==> config.mk <==
export PLATFORM = ihp-sg13g2
export DESIGN_NAME = mult_div_unit
export DESIGN_NICKNAME = d
export VERILOG_FILES = /design/src/rtl/mult_div_unit.sv
export SDC_FILE = /design/constraint.sdc
export NUM_CORES = 1
export LEC_CHECK = 0
export ABC_AREA = 1
export CELL_PAD_IN_SITES_DETAIL_PLACEMENT = 1
export CELL_PAD_IN_SITES_GLOBAL_PLACEMENT = 1
export CORE_MARGIN = 24
export CORE_UTILIZATION = 25
export DETAILED_ROUTE_END_ITERATION = 8
export DONT_BUFFER_PORTS = 1
export GPL_ROUTABILITY_DRIVEN = 0
export PLACE_DENSITY_LB_ADDON = 0.15
export SYNTH_ARGS = -nofsm -noshare
export SYNTH_HDL_FRONTEND = slang
export SYNTH_SLANG_ARGS = --single-unit
export TNS_END_PERCENT = 5
==> constraint.sdc <==
create_clock -name clk -period 2.92 [get_ports clk]
set_input_delay 0 -clock clk [delete_from_list [all_inputs] [get_ports clk]]
set_output_delay 0 -clock clk [all_outputs]
set_load 0.01 [all_outputs]
==> src/rtl/mult_div_unit.sv <==
// Iterative multiply/divide unit owning HI/LO: one shift-add / restoring-subtract
// datapath shared by MULT, MULTU, DIV and DIVU, WIDTH iterations per operation.
module mult_div_unit #(
  parameter int WIDTH = 32
) (
  input  logic             clk,
  input  logic             rst_n,
  input  logic             start,
  input  logic [1:0]       op,
  input  logic [WIDTH-1:0] rs_data,
  input  logic [WIDTH-1:0] rt_data,
  input  logic             hi_we,
  input  logic             lo_we,
  input  logic [WIDTH-1:0] wdata,
  output logic             busy,
  output logic             done,
  output logic [WIDTH-1:0] hi,
  output logic [WIDTH-1:0] lo,
  output logic [1:0]       dbg_state
);

  localparam int CW = (WIDTH > 1) ? $clog2(WIDTH) : 1;
  localparam logic [CW-1:0] LAST = CW'(WIDTH - 1);

  // Handshake: start is accepted only at an edge where busy=0; done pulses for
  // one cycle after HI/LO take the result. busy and done are never both high.
  typedef enum logic [1:0] {
    S_IDLE = 2'd0,
    S_PREP = 2'd1,
    S_CALC = 2'd2,
    S_FIX  = 2'd3
  } state_e;

  state_e state_q, state_d;

  logic [1:0]         op_q, op_d;
  logic [WIDTH-1:0]   a_q, a_d;
  logic [WIDTH-1:0]   b_q, b_d;
  logic [WIDTH-1:0]   rs_q, rs_d;
  logic [2*WIDTH-1:0] acc_q, acc_d;
  logic               neg_res_q, neg_res_d;
  logic               neg_rem_q, neg_rem_d;
  logic [CW-1:0]      cnt_q, cnt_d;
  logic [WIDTH-1:0]   hi_q, hi_d;
  logic [WIDTH-1:0]   lo_q, lo_d;
  logic               done_q, done_d;

  logic               is_signed;
  logic               is_div;
  logic [WIDTH:0]     mul_sum;
  logic [WIDTH:0]     div_rsh;
  logic [WIDTH:0]     div_diff;
  logic [2*WIDTH-1:0] prod_fix;
  logic [WIDTH-1:0]   quo;
  logic [WIDTH-1:0]   rem;

  assign is_signed = ~op_q[0];
  assign is_div    = op_q[1];

  always_comb begin
    state_d = state_q;
    case (state_q)
      S_IDLE: if (start) state_d = S_PREP;
      S_PREP: state_d = S_CALC;
      S_CALC: if (cnt_q == LAST) state_d = S_FIX;
      S_FIX:  state_d = S_IDLE;
      default: state_d = S_IDLE;
    endcase
  end

  // Accumulator: multiply keeps the partial product in the upper half and shifts
  // low product bits in from the top; divide keeps remainder above dividend/quotient.
  always_comb begin
    mul_sum  = {1'b0, acc_q[2*WIDTH-1:WIDTH]} + (b_q[0] ? {1'b0, a_q} : '0);
    div_rsh  = acc_q[2*WIDTH-1:WIDTH-1];
    div_diff = div_rsh - {1'b0, b_q};
    prod_fix = neg_res_q ? (~acc_q + 1'b1) : acc_q;
    quo      = neg_res_q ? (~acc_q[WIDTH-1:0] + 1'b1) : acc_q[WIDTH-1:0];
    rem      = neg_rem_q ? (~acc_q[2*WIDTH-1:WIDTH] + 1'b1) : acc_q[2*WIDTH-1:WIDTH];
  end

  always_comb begin
    op_d      = op_q;
    a_d       = a_q;
    b_d       = b_q;
    rs_d      = rs_q;
    acc_d     = acc_q;
    neg_res_d = neg_res_q;
    neg_rem_d = neg_rem_q;
    cnt_d     = cnt_q;
    hi_d      = hi_q;
    lo_d      = lo_q;
    done_d    = 1'b0;
    case (state_q)
      S_IDLE: begin
        if (hi_we) hi_d = wdata;
        if (lo_we) lo_d = wdata;
        if (start) begin
          op_d = op;
          a_d  = rs_data;
          b_d  = rt_data;
          rs_d = rs_data;
        end
      end
      S_PREP: begin
        if (is_signed && a_q[WIDTH-1]) a_d = ~a_q + 1'b1;
        if (is_signed && b_q[WIDTH-1]) b_d = ~b_q + 1'b1;
        neg_res_d = is_signed & (a_q[WIDTH-1] ^ b_q[WIDTH-1]);
        neg_rem_d = is_signed & a_q[WIDTH-1];
        acc_d     = '0;
        if (is_div) acc_d[WIDTH-1:0] = (is_signed && a_q[WIDTH-1]) ? (~a_q + 1'b1) : a_q;
        cnt_d     = '0;
      end
      S_CALC: begin
        if (!is_div) begin
          acc_d = {mul_sum, acc_q[WIDTH-1:1]};
          b_d   = b_q >> 1;
        end else if (!div_diff[WIDTH]) begin
          acc_d = {div_diff[WIDTH-1:0], acc_q[WIDTH-2:0], 1'b1};
        end else begin
          acc_d = {div_rsh[WIDTH-1:0], acc_q[WIDTH-2:0], 1'b0};
        end
        cnt_d = cnt_q + 1'b1;
      end
      S_FIX: begin
        done_d = 1'b1;
        if (!is_div) begin
          hi_d = prod_fix[2*WIDTH-1:WIDTH];
          lo_d = prod_fix[WIDTH-1:0];
        end else if (b_q == '0) begin
          // Divide by zero: quotient saturates to all ones, HI keeps the dividend.
          lo_d = '1;
          hi_d = rs_q;
        end else begin
          lo_d = quo;
          hi_d = rem;
        end
      end
      default: ;
    endcase
  end

  always_ff @(posedge clk) begin
    if (!rst_n) begin
      state_q   <= S_IDLE;
      op_q      <= '0;
      a_q       <= '0;
      b_q       <= '0;
      rs_q      <= '0;
      acc_q     <= '0;
      neg_res_q <= 1'b0;
      neg_rem_q <= 1'b0;
      cnt_q     <= '0;
      hi_q      <= '0;
      lo_q      <= '0;
      done_q    <= 1'b0;
    end else begin
      state_q   <= state_d;
      op_q      <= op_d;
      a_q       <= a_d;
      b_q       <= b_d;
      rs_q      <= rs_d;
      acc_q     <= acc_d;
      neg_res_q <= neg_res_d;
      neg_rem_q <= neg_rem_d;
      cnt_q     <= cnt_d;
      hi_q      <= hi_d;
      lo_q      <= lo_d;
      done_q    <= done_d;
    end
  end

  assign busy      = (state_q != S_IDLE);
  assign done      = done_q;
  assign hi        = hi_q;
  assign lo        = lo_q;
  assign dbg_state = state_q;

endmodule

==> flow_results.xml, run 1 <==
<?xml version="1.0" encoding="UTF-8"?>
<metrics>
  <group name="cts">
    <metric name="cts_max_path_buffers" unit="">3</metric>
    <metric name="numCtsBuffers" unit="">39</metric>
    <metric name="clk_latency" unit="ns">0.28</metric>
    <metric name="cts_tree" unit="">done</metric>
    <metric name="htree_levels" unit="">3</metric>
    <metric name="clock-root-buffer" unit="">buf_16</metric>
    <metric name="worst_setup_hold_path_clk_slew" unit="ns">0.03</metric>
    <metric name="numClockSinks" unit="">236</metric>
  </group>
  <group name="synthesis">
    <metric name="postSynthAreaPerCell" unit="um2">12.9</metric>
    <metric name="syn_area" unit="um2">35300</metric>
    <metric name="synth.lib_cells_used.distinct" unit="">34</metric>
    <metric name="synth-seq-area-share" unit="%">32.7</metric>
    <metric name="ys_dominant_reg_cell" unit="">dfrbpq_1</metric>
    <metric name="synth-seq-cells" unit="">236</metric>
    <metric name="post_synth_inst_count" unit="">2730</metric>
    <metric name="yosys_warnings" unit="">1</metric>
  </group>
  <group name="die">
    <metric name="well_tap_count" unit="">0</metric>
    <metric name="die_w" unit="um">424</metric>
    <metric name="std_cell_rows" unit="">98</metric>
    <metric name="boundaryPins" unit="">171</metric>
    <metric name="floorplan.core_area" unit="um2">139000</metric>
    <metric name="die-height" unit="um">424</metric>
    <metric name="total_die_area" unit="um2">180000</metric>
    <metric name="start_util" unit="%">25.4</metric>
  </group>
  <group name="global_routing">
    <metric name="grt.total_usage" unit="%">8.46</metric>
    <metric name="grt_pass1_wl" unit="um">173000</metric>
    <metric name="grt_remaining_overflow" unit="">0</metric>
    <metric name="grt_max_degree" unit="">80</metric>
    <metric name="via_count_of_the_first_global_routing_pass" unit="">22246</metric>
    <metric name="grt_antenna_before_repair" unit="">5</metric>
  </group>
  <group name="timing">
    <metric name="max-slew-margin-rel" unit="%">76.7</metric>
    <metric name="drv_slew" unit="">0</metric>
    <metric name="setup-violations-final" unit="">102</metric>
    <metric name="max_freq" unit="GHz">0.289</metric>
    <metric name="layout_min_cycle_time" unit="ns">3.46</metric>
    <metric name="grt_setup_unrepaired" unit="">true</metric>
    <metric name="worst_hold_margin" unit="ns">0.118</metric>
    <metric name="clock_skew" unit="ns">0.00862</metric>
    <metric name="final_min_period_over_clock_period" unit="%">119</metric>
    <metric name="timing_worst_slew_pin_value" unit="ns">0.585</metric>
    <metric name="max_fanout_violation_count" unit="">0</metric>
    <metric name="final_hold_viol_count" unit="">0</metric>
    <metric name="post-route-worst-setup-slack" unit="ns">-0.541</metric>
  </group>
  <group name="final_layout">
    <metric name="post_route_cells_drive_above_1_share" unit="%">11.5</metric>
    <metric name="multi_input_comb_area" unit="um2">18900</metric>
    <metric name="fillCellCount" unit="">10655</metric>
    <metric name="post-route-util" unit="%">31.7</metric>
    <metric name="num-nets-final" unit="">3755</metric>
    <metric name="area.growth.synth_to_final" unit="%">24.9</metric>
    <metric name="layout.area.seq" unit="um2">11600</metric>
  </group>
  <group name="worst_setup_path">
    <metric name="worst-endpoint-arrival" unit="ns">3.62</metric>
    <metric name="worstRegToRegCells" unit="">38</metric>
    <metric name="kind_of_capture_point_of_the_worst_setup_path" unit="">flip-flop</metric>
    <metric name="crit_buf_inv" unit="">6</metric>
    <metric name="critPathMaxStageDelay" unit="ns">0.18</metric>
    <metric name="worstSetupPathDepth" unit="">38</metric>
    <metric name="worst_path_max_delay_cell" unit="">dfrbpq_1</metric>
    <metric name="critical-path-top-cell-by-count" unit="">nor2_2</metric>
    <metric name="critical_path.max_fanout" unit="">7</metric>
    <metric name="startpoint_type" unit="">flip-flop</metric>
    <metric name="timing.setup.critical_path_class" unit="">flip-flop to flip-flop</metric>
    <metric name="critical_path.top_delay_family" unit="">simple AND/OR/NAND/NOR gates</metric>
    <metric name="required_time_at_the_endpoint_of_the_critical_path" unit="ns">3.08</metric>
  </group>
  <group name="min_path">
    <metric name="min_path_type" unit="">input port to flip-flop</metric>
    <metric name="holdPathStages" unit="">3</metric>
  </group>
  <group name="placement">
    <metric name="post-dp-hpwl" unit="um">92900</metric>
    <metric name="port_buffers" unit="">0</metric>
  </group>
  <group name="routing">
    <metric name="wirelength" unit="um">119000</metric>
    <metric name="routedLengthmetal2" unit="um">65100</metric>
    <metric name="drt-wirelength-per-cell" unit="um">32.5</metric>
    <metric name="drc" unit="">0</metric>
    <metric name="routed-wl-metal4" unit="um">3040</metric>
    <metric name="drt.antenna.violating_nets" unit="">0</metric>
    <metric name="first_iter_violations" unit="">946</metric>
    <metric name="drt_first_pass_iters" unit="">5</metric>
    <metric name="routed-via-count" unit="">21109</metric>
    <metric name="routed_via_density" unit="">5.76</metric>
    <metric name="wl_metal3" unit="um">50900</metric>
  </group>
  <group name="pwr">
    <metric name="vdd.ir_drop.worst" unit="mV">6.90</metric>
    <metric name="leak_pwr" unit="nW">5800</metric>
    <metric name="power_density_cells" unit="nW/um2">286</metric>
    <metric name="finalPower" unit="mW">12.6</metric>
  </group>
  <group name="status">
    <metric name="status" unit="">finished with violations</metric>
    <metric name="violations" unit="">setup timing</metric>
  </group>
  <group name="job">
    <metric name="drv_cap" unit="">0</metric>
  </group>
</metrics>
==> metrics by stage <==
step | instances | cell area, um2 | setup TNS (ns) | setup WS [ns]
floorplan | 2965 | 37100 | -5.63 | -0.131
global placement | 3284 | 38300 | -32.05 | -0.697
detailed placement | 3284 | 38300 | -37.60 | -0.691
CTS | 3657 | 43900 | -31.97 | -0.492
global route | 3664 | 44100 | -74.90 | -0.872
finish | 3664 | 44100 | -32.77 | -0.541
==> where the power goes <==
part	switching, mW	internal (mW)
logic	2.44	1.53
clock network	1.19	2.05
registers	0.359	5.04
==> worst reg2reg max path: cells and delay by family (launching register included) <==
| kind | cells | stage delay [ns] |
|---|---|---|
| simple gates | 28 | 2.18 |
| buf+inv | 6 | 0.58 |
| compound gates | 4 | 0.42 |
| flops | 1 | 0.18 |
==> Yosys cell counts (24+ instances only) <==
| master | instances | area share (%) |
|---|---|---|
| a21oi_1 | 407 | 10 |
| a21oi_2 | 96 | 3.9 |
| a221oi_1 | 114 | 4.7 |
| a22oi_1 | 24 | 0.74 |
| buf_1 | 158 | 3.2 |
| buf_2 | 33 | 0.85 |
| buf_8 | 59 | 3.9 |
| dfrbpq_1 | 236 | 33 |
| inv_1 | 275 | 4.2 |
| nand2_1 | 319 | 6.5 |
| nand2_2 | 39 | 1.2 |
| nand2b_1 | 37 | 0.95 |
| nand3_1 | 116 | 3.0 |
| nor2_1 | 202 | 4.1 |
| nor2_2 | 46 | 1.4 |
| nor2b_1 | 29 | 0.74 |
| nor3_1 | 45 | 1.2 |
| o21ai_1 | 269 | 6.9 |
| xnor2_1 | 121 | 5.0 |
==> cell type report <==
class | instances | area share (%)
Clock inverter | 1 | 0.0247
Antenna cell | 11 | 0.136
Timing Repair Buffer | 920 | 18.6
Clock buffer | 41 | 4.21
Multi-Input combinational cell | 1914 | 42.9
Sequential cell | 236 | 26.2
Inverter | 305 | 3.99
Tie cell | 236 | 3.88
==> metal layers <==
layer	global-route usage, %	vias to the layer above	part of all wire (%)
Metal1	-	10957	-
Metal2	21.1	9819	55
Metal3	13.1	329	43
Metal4	0.407	4	2.6
Metal5	0.0227	-	0.032
==> registers in the layout (all words and copies together), names as in the netlist <==
signal     count
acc_q         64
a_q           32
b_q           32
hi            32
lo            32
rs_q          32
cnt_q          5
dbg_state      2
op_q           2
done           1
neg_rem_q      1
neg_res_q      1
==> path summary, 6_finish.rpt <==
kind / slack (ns) / startpoint / to
setup / recovery: -0.54 / acc_q[0]$_SDFFE_PN0P_ / hi[28]$_SDFFE_PN0P_
hold / removal: 0.12 / rst_n / a_q[17]$_SDFFE_PN0P_
setup reg to reg: -0.54 / acc_q[0]$_SDFFE_PN0P_ / hi[28]$_SDFFE_PN0P_
hold reg to reg: 0.29 / rs_q[12]$_SDFFE_PN0P_ / rs_q[12]$_SDFFE_PN0P_
==> layout by cell type, fill, tap and decap left out, types with 9 or more instances in the layout <==
cell type,netlist,routed
inv_4,7,9
buf_16,9,42
a21oi_1,407,376
nand2_2,39,72
nor3_1,45,40
a21oi_2,96,127
a221oi_1,114,114
inv_1,275,271
a22oi_1,24,24
dlygate4sd3_1,0,106
nor2b_1,29,29
nor3_2,4,9
buf_4,15,27
nor2_2,46,51
nand2_1,319,286
buf_1,158,737
nand3_1,116,116
inv_2,23,25
o21ai_1,269,269
nand2b_1,37,35
xnor2_1,121,121
tiehi,1,236
antennanp,0,11
buf_2,33,31
dfrbpq_1,236,233
buf_8,59,18
nor2_1,202,197
==> kinds of logic after synthesis <==
group           count (synthesis)  synth area share (%)
flops                         236                  32.7
compound gates                917                  27.0
simple gates                  871                  20.4
xor+xnor                      126                  5.17
other cells                     1                0.0205
buf+inv                       579                  14.7
==> what timing repair did <==
action / 4_1_cts / 5_1_grt
pin swaps: 27 / 18
endpoints found under the setup margin: 115 / 119
gates resized for setup: 75 / 41
hold buffers: 106 / 0
hold endpoints to repair: 173 / 0
setup buffers: 225 / 6
Power figures use the tool's default switching activity.
==> run 2: changes to the inputs <==
--- a/config.mk
+++ b/config.mk
@@ -13,6 +13,7 @@
 export DETAILED_ROUTE_END_ITERATION = 8
 export DONT_BUFFER_PORTS = 1
 export GPL_ROUTABILITY_DRIVEN = 0
+export HOLD_SLACK_MARGIN = 0.12
 export PLACE_DENSITY_LB_ADDON = 0.15
 export SYNTH_ARGS = -nofsm -noshare
 export SYNTH_HDL_FRONTEND = slang
==> run 2 against run 1 <==
  * The flow still finishes with violations (setup timing)
  * Clock power about the same
  * Highest routed layer unchanged
  * Design area about the same
  * Fmax up 0.58%
  * Combinational power about the same
==> flow_results.xml, run 2 (synthesis gave the netlist of run 1 again) <==
<?xml version="1.0" encoding="UTF-8"?>
<metrics>
  <group name="worst_setup_path">
    <metric name="worst_path_max_delay_cell" unit="">a221oi_1</metric>
    <metric name="timing.setup.critical_path_class" unit="">flip-flop to flip-flop</metric>
    <metric name="kind_of_capture_point_of_the_worst_setup_path" unit="">flip-flop</metric>
    <metric name="required_time_at_the_endpoint_of_the_critical_path" unit="ns">2.93</metric>
    <metric name="timing.rr.start" unit="">a_q[2]$_SDFFE_PN0P_</metric>
    <metric name="critical-path-top-cell-by-count" unit="">nor2_2</metric>
    <metric name="startpoint_type" unit="">flip-flop</metric>
    <metric name="critPathMaxStageDelay" unit="ns">0.46</metric>
    <metric name="r2r_setup_slack" unit="ns">-0.52</metric>
    <metric name="crit_path_start" unit="">a_q[2]$_SDFFE_PN0P_</metric>
    <metric name="worst-endpoint-arrival" unit="ns">3.45</metric>
    <metric name="critical_path.endpoint" unit="">acc_q[31]$_SDFFE_PN0P_</metric>
    <metric name="critical_path.max_fanout" unit="">2</metric>
    <metric name="rr_endpoint" unit="">acc_q[31]$_SDFFE_PN0P_</metric>
    <metric name="worstRegToRegCells" unit="">34</metric>
  </group>
  <group name="routing">
    <metric name="drt-wirelength-per-cell" unit="um">32.1</metric>
    <metric name="drt_first_pass_iters" unit="">5</metric>
    <metric name="drc" unit="">0</metric>
    <metric name="drt.antenna.violating_nets" unit="">0</metric>
    <metric name="routed_via_density" unit="">5.76</metric>
    <metric name="routed-wl-metal4" unit="um">2740</metric>
    <metric name="routedLengthmetal2" unit="um">64900</metric>
    <metric name="wl_metal3" unit="um">49800</metric>
    <metric name="wirelength" unit="um">118000</metric>
    <metric name="routed-via-count" unit="">21098</metric>
    <metric name="first_iter_violations" unit="">900</metric>
  </group>
  <group name="die">
    <metric name="boundaryPins" unit="">171</metric>
    <metric name="well_tap_count" unit="">0</metric>
    <metric name="std_cell_rows" unit="">98</metric>
    <metric name="die_w" unit="um">424</metric>
    <metric name="total_die_area" unit="um2">180000</metric>
    <metric name="die-height" unit="um">424</metric>
    <metric name="start_util" unit="%">25.4</metric>
    <metric name="floorplan.core_area" unit="um2">139000</metric>
  </group>
  <group name="placement">
    <metric name="placedInstanceArea" unit="um2">38300</metric>
    <metric name="post-dp-hpwl" unit="um">92900</metric>
    <metric name="port_buffers" unit="">0</metric>
  </group>
  <group name="timing">
    <metric name="clock_skew" unit="ns">0.00804</metric>
    <metric name="timing_worst_slew_pin_value" unit="ns">0.574</metric>
    <metric name="setup-violations-final" unit="">102</metric>
    <metric name="final_hold_viol_count" unit="">0</metric>
    <metric name="final_min_period_over_clock_period" unit="%">118</metric>
    <metric name="max_freq" unit="GHz">0.291</metric>
    <metric name="layout_min_cycle_time" unit="ns">3.44</metric>
    <metric name="grt_setup_unrepaired" unit="">true</metric>
    <metric name="setup_total_neg_slack" unit="ns">-32.72</metric>
    <metric name="max-slew-margin-rel" unit="%">77.1</metric>
    <metric name="drv_slew" unit="">0</metric>
    <metric name="post-route-worst-setup-slack" unit="ns">-0.521</metric>
    <metric name="max_fanout_violation_count" unit="">0</metric>
  </group>
  <group name="cts">
    <metric name="cts_tree" unit="">done</metric>
    <metric name="clk_latency" unit="ns">0.28</metric>
    <metric name="numCtsBuffers" unit="">39</metric>
    <metric name="numClockSinks" unit="">236</metric>
    <metric name="cts_max_path_buffers" unit="">3</metric>
    <metric name="clock-root-buffer" unit="">buf_16</metric>
    <metric name="worst_setup_hold_path_clk_slew" unit="ns">0.03</metric>
    <metric name="htree_levels" unit="">3</metric>
  </group>
  <group name="final_layout">
    <metric name="post_route_cells_drive_above_1_share" unit="%">11.6</metric>
    <metric name="mostFrequentLayoutCell" unit="">buf_1</metric>
    <metric name="area.growth.synth_to_final" unit="%">24.9</metric>
    <metric name="regMostFlops" unit="">acc_q</metric>
    <metric name="commonest_non_fill_non_tap_cells_in_the_layout" unit="">750 x buf_1, 375 x a21oi_1, 286 x nand2_1</metric>
    <metric name="post-route-cell-area" unit="um2">44100</metric>
    <metric name="number_of_flip_flops_in_the_largest_register" unit="">64</metric>
    <metric name="num-nets-final" unit="">3762</metric>
  </group>
  <group name="pwr">
    <metric name="vdd.ir_drop.worst" unit="mV">7.37</metric>
    <metric name="leak_pwr" unit="nW">5800</metric>
    <metric name="finalPower" unit="mW">12.6</metric>
    <metric name="power_density_cells" unit="nW/um2">285</metric>
  </group>
  <group name="status">
    <metric name="violations" unit="">setup timing</metric>
    <metric name="status" unit="">finished with violations</metric>
  </group>
  <group name="global_routing">
    <metric name="grt_max_degree" unit="">121</metric>
    <metric name="grt.total_usage" unit="%">8.35</metric>
    <metric name="grt_antenna_before_repair" unit="">5</metric>
    <metric name="grt_pass1_wl" unit="um">172000</metric>
    <metric name="grt_remaining_overflow" unit="">0</metric>
    <metric name="via_count_of_the_first_global_routing_pass" unit="">22180</metric>
  </group>
  <group name="min_path">
    <metric name="min_path_type" unit="">input port to flip-flop</metric>
  </group>
  <group name="job">
    <metric name="drv_cap" unit="">0</metric>
  </group>
</metrics>
[run 2: worst min path at each step]
| stage | from | end | slack [ns] | cells after the start |
|---|---|---|---|---|
| after global routing | op[0] | op_q[0]$_SDFFE_PN0P_ | 0.19 | 3 |
| after detailed placement | wdata[2] | hi[2]$_SDFFE_PN0P_ | 0.14 | 2 |
| after CTS | op[0] | op_q[0]$_SDFFE_PN0P_ | 0.16 | 3 |
| after global placement | wdata[13] | hi[13]$_SDFFE_PN0P_ | 0.13 | 2 |
| final | op[1] | op_q[1]$_SDFFE_PN0P_ | 0.23 | 3 |
| after floorplan | wdata[27] | hi[27]$_SDFFE_PN0P_ | 0.12 | 2 |
[run 2: area by class of cell]
class | instances | area, um2
clock inverter | 1 | 10.9
timing repair buffer | 927 | 8250
inverter | 305 | 1770
antenna | 4 | 21.8
fill | 10648 | 95100
multi-input combinational | 1914 | 18900
sequential | 236 | 11600
tie | 236 | 1710
clock buffer | 41 | 1860
[run 2: power breakdown]
group | switching, mW | internal (mW)
clock | 1.18 | 2.05
combinational | 2.42 | 1.52
sequential | 0.357 | 5.04
total | 3.96 | 8.61
[run 2: layer usage]
layer | vias to the layer above | global-route usage (%) | share of wire, %
Metal5 | - | 0 | 0.14
Metal4 | 12 | 0.289 | 2.3
Metal3 | 317 | 12.9 | 42
Metal2 | 9802 | 21.0 | 55
Metal1 | 10967 | - | -
[run 2: repair_timing]
| action | CTS | global route |
|---|---|---|
| setup endpoints to repair | 115 | 120 |
| setup buffers | 225 | 23 |
| gates resized for setup | 75 | 48 |
| endpoints found under the hold margin | 174 | 0 |
| hold buffers | 102 | 0 |
| gates cloned | 0 | 0 |
| pin swaps | 27 | 27 |
[run 2: worst max-delay path, delay by kind of cell, from the launching register on]
kind,cells,cell delay [ns]
and+or+nand+nor,24,2.12
AOI/OAI and AO/OA,2,0.55
DFF,1,0.19
buffers and inverters,8,0.32
[run 2: stage by stage]
| stage | setup slack (ns) | std cells | hold WS, ns | util, % |
|---|---|---|---|---|
| after floorplan | -0.131 | 2965 | 0.123 | - |
| after global placement | -0.697 | 3284 | 0.134 | 27.5 |
| after detailed placement | -0.691 | 3284 | 0.138 | 27.5 |
| after CTS | -0.492 | 3653 | 0.159 | 31.5 |
| after global routing | -0.839 | 3664 | 0.191 | 31.7 |
| final | -0.521 | 3664 | 0.233 | 31.7 |
==> run 3: changes to the inputs <==
==> constraint.sdc (replaced) <==
create_clock -name clk -period 4.1 [get_ports clk]
set_input_delay 0 -clock clk [delete_from_list [all_inputs] [get_ports clk]]
set_output_delay 0 -clock clk [all_outputs]
set_load 0.01 [all_outputs]
==> run 3 against run 2 <==
  * The run now ends clean
  * Largest power group unchanged
  * Cell count down 14%
  * Highest routed layer unchanged
  * Largest cell class unchanged
  * Clock skew grew 0.00059 ns
  * Wire length fell by 4.6%
==> flow_results.xml, run 3 (synthesis gave the netlist of run 1 again) <==
<?xml version="1.0" encoding="UTF-8"?>
<metrics>
  <group name="worst_setup_path">
    <metric name="timing.rr.start" unit="">b_q[0]$_SDFFE_PN0P_</metric>
    <metric name="r2r_setup_slack" unit="ns">0.27</metric>
    <metric name="startpoint_type" unit="">flip-flop</metric>
    <metric name="critPathMaxStageDelay" unit="ns">0.38</metric>
    <metric name="required_time_at_the_endpoint_of_the_critical_path" unit="ns">4.26</metric>
    <metric name="critical-path-top-cell-by-count" unit="">nor2_2</metric>
    <metric name="crit_buf_inv" unit="">12</metric>
    <metric name="timing.setup.critical_path_class" unit="">flip-flop to flip-flop</metric>
    <metric name="critical_path.max_fanout" unit="">8</metric>
    <metric name="worstRegToRegCells" unit="">47</metric>
    <metric name="worst-endpoint-arrival" unit="ns">4.00</metric>
    <metric name="critical_path.top_delay_family" unit="">simple AND/OR/NAND/NOR gates</metric>
    <metric name="rr_endpoint" unit="">hi[24]$_SDFFE_PN0P_</metric>
    <metric name="worst_path_max_delay_cell" unit="">dlygate4sd3_1</metric>
    <metric name="kind_of_capture_point_of_the_worst_setup_path" unit="">flip-flop</metric>
  </group>
  <group name="routing">
    <metric name="wirelength" unit="um">112000</metric>
    <metric name="routed-via-count" unit="">19148</metric>
    <metric name="routedLengthmetal2" unit="um">61800</metric>
    <metric name="routed-wl-metal4" unit="um">1900</metric>
    <metric name="routed_via_density" unit="">6.07</metric>
    <metric name="drc" unit="">0</metric>
    <metric name="drt_first_pass_iters" unit="">6</metric>
    <metric name="drt.antenna.violating_nets" unit="">0</metric>
    <metric name="first_iter_violations" unit="">968</metric>
    <metric name="wl_metal3" unit="um">48300</metric>
    <metric name="drt-wirelength-per-cell" unit="um">35.6</metric>
  </group>
  <group name="placement">
    <metric name="placedInstanceArea" unit="um2">35400</metric>
    <metric name="port_buffers" unit="">0</metric>
    <metric name="post-dp-hpwl" unit="um">90900</metric>
    <metric name="place_ws" unit="ns">0.136</metric>
  </group>
  <group name="global_routing">
    <metric name="via_count_of_the_first_global_routing_pass" unit="">20122</metric>
    <metric name="grt.total_usage" unit="%">7.86</metric>
    <metric name="grt_remaining_overflow" unit="">0</metric>
    <metric name="grt_pass1_wl" unit="um">160000</metric>
    <metric name="grt_max_degree" unit="">115</metric>
    <metric name="grt_antenna_before_repair" unit="">4</metric>
  </group>
  <group name="final_layout">
    <metric name="post-route-cell-area" unit="um2">39700</metric>
    <metric name="antenna_cells" unit="">0</metric>
    <metric name="num-nets-final" unit="">3254</metric>
    <metric name="mostFrequentLayoutCell" unit="">a21oi_1</metric>
    <metric name="commonest_non_fill_non_tap_cells_in_the_layout" unit="">405 x a21oi_1, 318 x nand2_1, 281 x buf_1</metric>
    <metric name="number_of_flip_flops_in_the_largest_register" unit="">64</metric>
    <metric name="area.growth.synth_to_final" unit="%">12.3</metric>
    <metric name="post_route_cells_drive_above_1_share" unit="%">9.42</metric>
    <metric name="regMostFlops" unit="">acc_q</metric>
  </group>
  <group name="cts">
    <metric name="numClockSinks" unit="">236</metric>
    <metric name="htree_levels" unit="">3</metric>
    <metric name="cts_tree" unit="">done</metric>
    <metric name="cts_max_path_buffers" unit="">3</metric>
    <metric name="clock-root-buffer" unit="">buf_16</metric>
    <metric name="numCtsBuffers" unit="">39</metric>
    <metric name="clk_latency" unit="ns">0.28</metric>
    <metric name="worst_setup_hold_path_clk_slew" unit="ns">0.03</metric>
  </group>
  <group name="timing">
    <metric name="final_hold_viol_count" unit="">0</metric>
    <metric name="grt_setup_unrepaired" unit="">true</metric>
    <metric name="timing_worst_slew_pin_value" unit="ns">0.937</metric>
    <metric name="drv_slew" unit="">0</metric>
    <metric name="setup_total_neg_slack" unit="ns">0</metric>
    <metric name="max_fanout_violation_count" unit="">0</metric>
    <metric name="max-slew-margin-rel" unit="%">62.6</metric>
    <metric name="layout_min_cycle_time" unit="ns">3.83</metric>
    <metric name="worst_hold_margin" unit="ns">0.193</metric>
    <metric name="post-route-worst-setup-slack" unit="ns">0.265</metric>
    <metric name="clock_skew" unit="ns">0.00863</metric>
    <metric name="setup-violations-final" unit="">0</metric>
    <metric name="max_freq" unit="GHz">0.261</metric>
    <metric name="final_min_period_over_clock_period" unit="%">93.5</metric>
  </group>
  <group name="die">
    <metric name="die-height" unit="um">424</metric>
    <metric name="die_w" unit="um">424</metric>
    <metric name="boundaryPins" unit="">171</metric>
    <metric name="floorplan.core_area" unit="um2">139000</metric>
    <metric name="std_cell_rows" unit="">98</metric>
    <metric name="well_tap_count" unit="">0</metric>
    <metric name="total_die_area" unit="um2">180000</metric>
    <metric name="start_util" unit="%">25.4</metric>
  </group>
  <group name="pwr">
    <metric name="power_density_cells" unit="nW/um2">214</metric>
    <metric name="leak_pwr" unit="nW">6120</metric>
    <metric name="vdd.ir_drop.worst" unit="mV">6.30</metric>
  </group>
  <group name="job">
    <metric name="drv_cap" unit="">0</metric>
  </group>
  <group name="min_path">
    <metric name="holdPathStages" unit="">3</metric>
    <metric name="timing.hold.worst.start" unit="">lo_we</metric>
    <metric name="min_delay_worst_endpoint" unit="">lo[7]$_SDFFE_PN0P_</metric>
    <metric name="min_path_type" unit="">input port to flip-flop</metric>
  </group>
  <group name="status">
    <metric name="status" unit="">finished, final reports clean</metric>
  </group>
</metrics>
run 3: cell count changes in the layout (fill, tap and decap cells not counted), moves of 10 or more:
cell,before,now
nand2_2,72,40
buf_2,29,19
buf_8,20,5
buf_1,750,281
a21oi_2,128,98
buf_4,25,3
a21oi_1,375,405
nand2_1,286,318
run 3: repair_timing:
| action | in CTS | in global routing |
|---|---|---|
| hold buffers | 112 | 1 |
| gates resized for setup | 0 | 19 |
| hold endpoints to repair | 174 | 2 |
| endpoints found under the setup margin | 0 | 41 |
| setup buffers | 0 | 49 |
run 3: per-stage QoR:
step           total power, mW  utilization, %  instances
5_1_grt                   8.95            28.5       3152
4_1_cts                   8.52            28.1       3085
6_report                  8.49            28.5       3152
3_5_place_dp              6.07            25.4       2931
3_3_place_gp              6.06            25.4       2931
2_1_floorplan             5.53               -       2965
run 3: report_power, final:
group / switching (mW) / internal (mW) / total [mW]
logic: 1.52 / 0.778 / 2.30
registers: 0.296 / 3.59 / 3.89
clock network: 0.832 / 1.46 / 2.30
run 3: how the worst max path moves through the flow:
stage / startpoint / end / slack, ns / cells past startpoint
after floorplan: b_q[0]$_SDFFE_PN0P_ / hi[21]$_SDFFE_PN0P_ / 1.05 / 45
after global placement: acc_q[0]$_SDFFE_PN0P_ / hi[29]$_SDFFE_PN0P_ / 0.19 / 35
after detailed placement: acc_q[1]$_SDFFE_PN0P_ / hi[29]$_SDFFE_PN0P_ / 0.14 / 35
after CTS: acc_q[0]$_SDFFE_PN0P_ / hi[15]$_SDFFE_PN0P_ / 0.008 / 34
after global routing: b_q[1]$_SDFFE_PN0P_ / hi[24]$_SDFFE_PN0P_ / -0.08 / 47
final: b_q[0]$_SDFFE_PN0P_ / hi[24]$_SDFFE_PN0P_ / 0.27 / 47
run 3: routing by layer:
metal | track usage (%) | up-vias | share of wire (%)
Metal1 | - | 9953 | -
Metal2 | 19.5 | 8958 | 55
Metal3 | 12.5 | 227 | 43
Metal4 | 0.100 | 10 | 1.7
Metal5 | 0 | - | 0.17
run 3: tightest hold or removal path, cell delays in order:
cell	delay, ns
inv_1	0.05
a21oi_1	0.24
a21oi_1	0.12
run 3: layout make-up:
cell class	count	area, um2
Clock buffer	41	1860
Clock inverter	1	10.9
Fill cell	10499	99500
Inverter	305	1750
Multi-Input combinational cell	1914	18600
Sequential cell	236	11600
Tie cell	236	1710
Timing Repair Buffer	419	4190
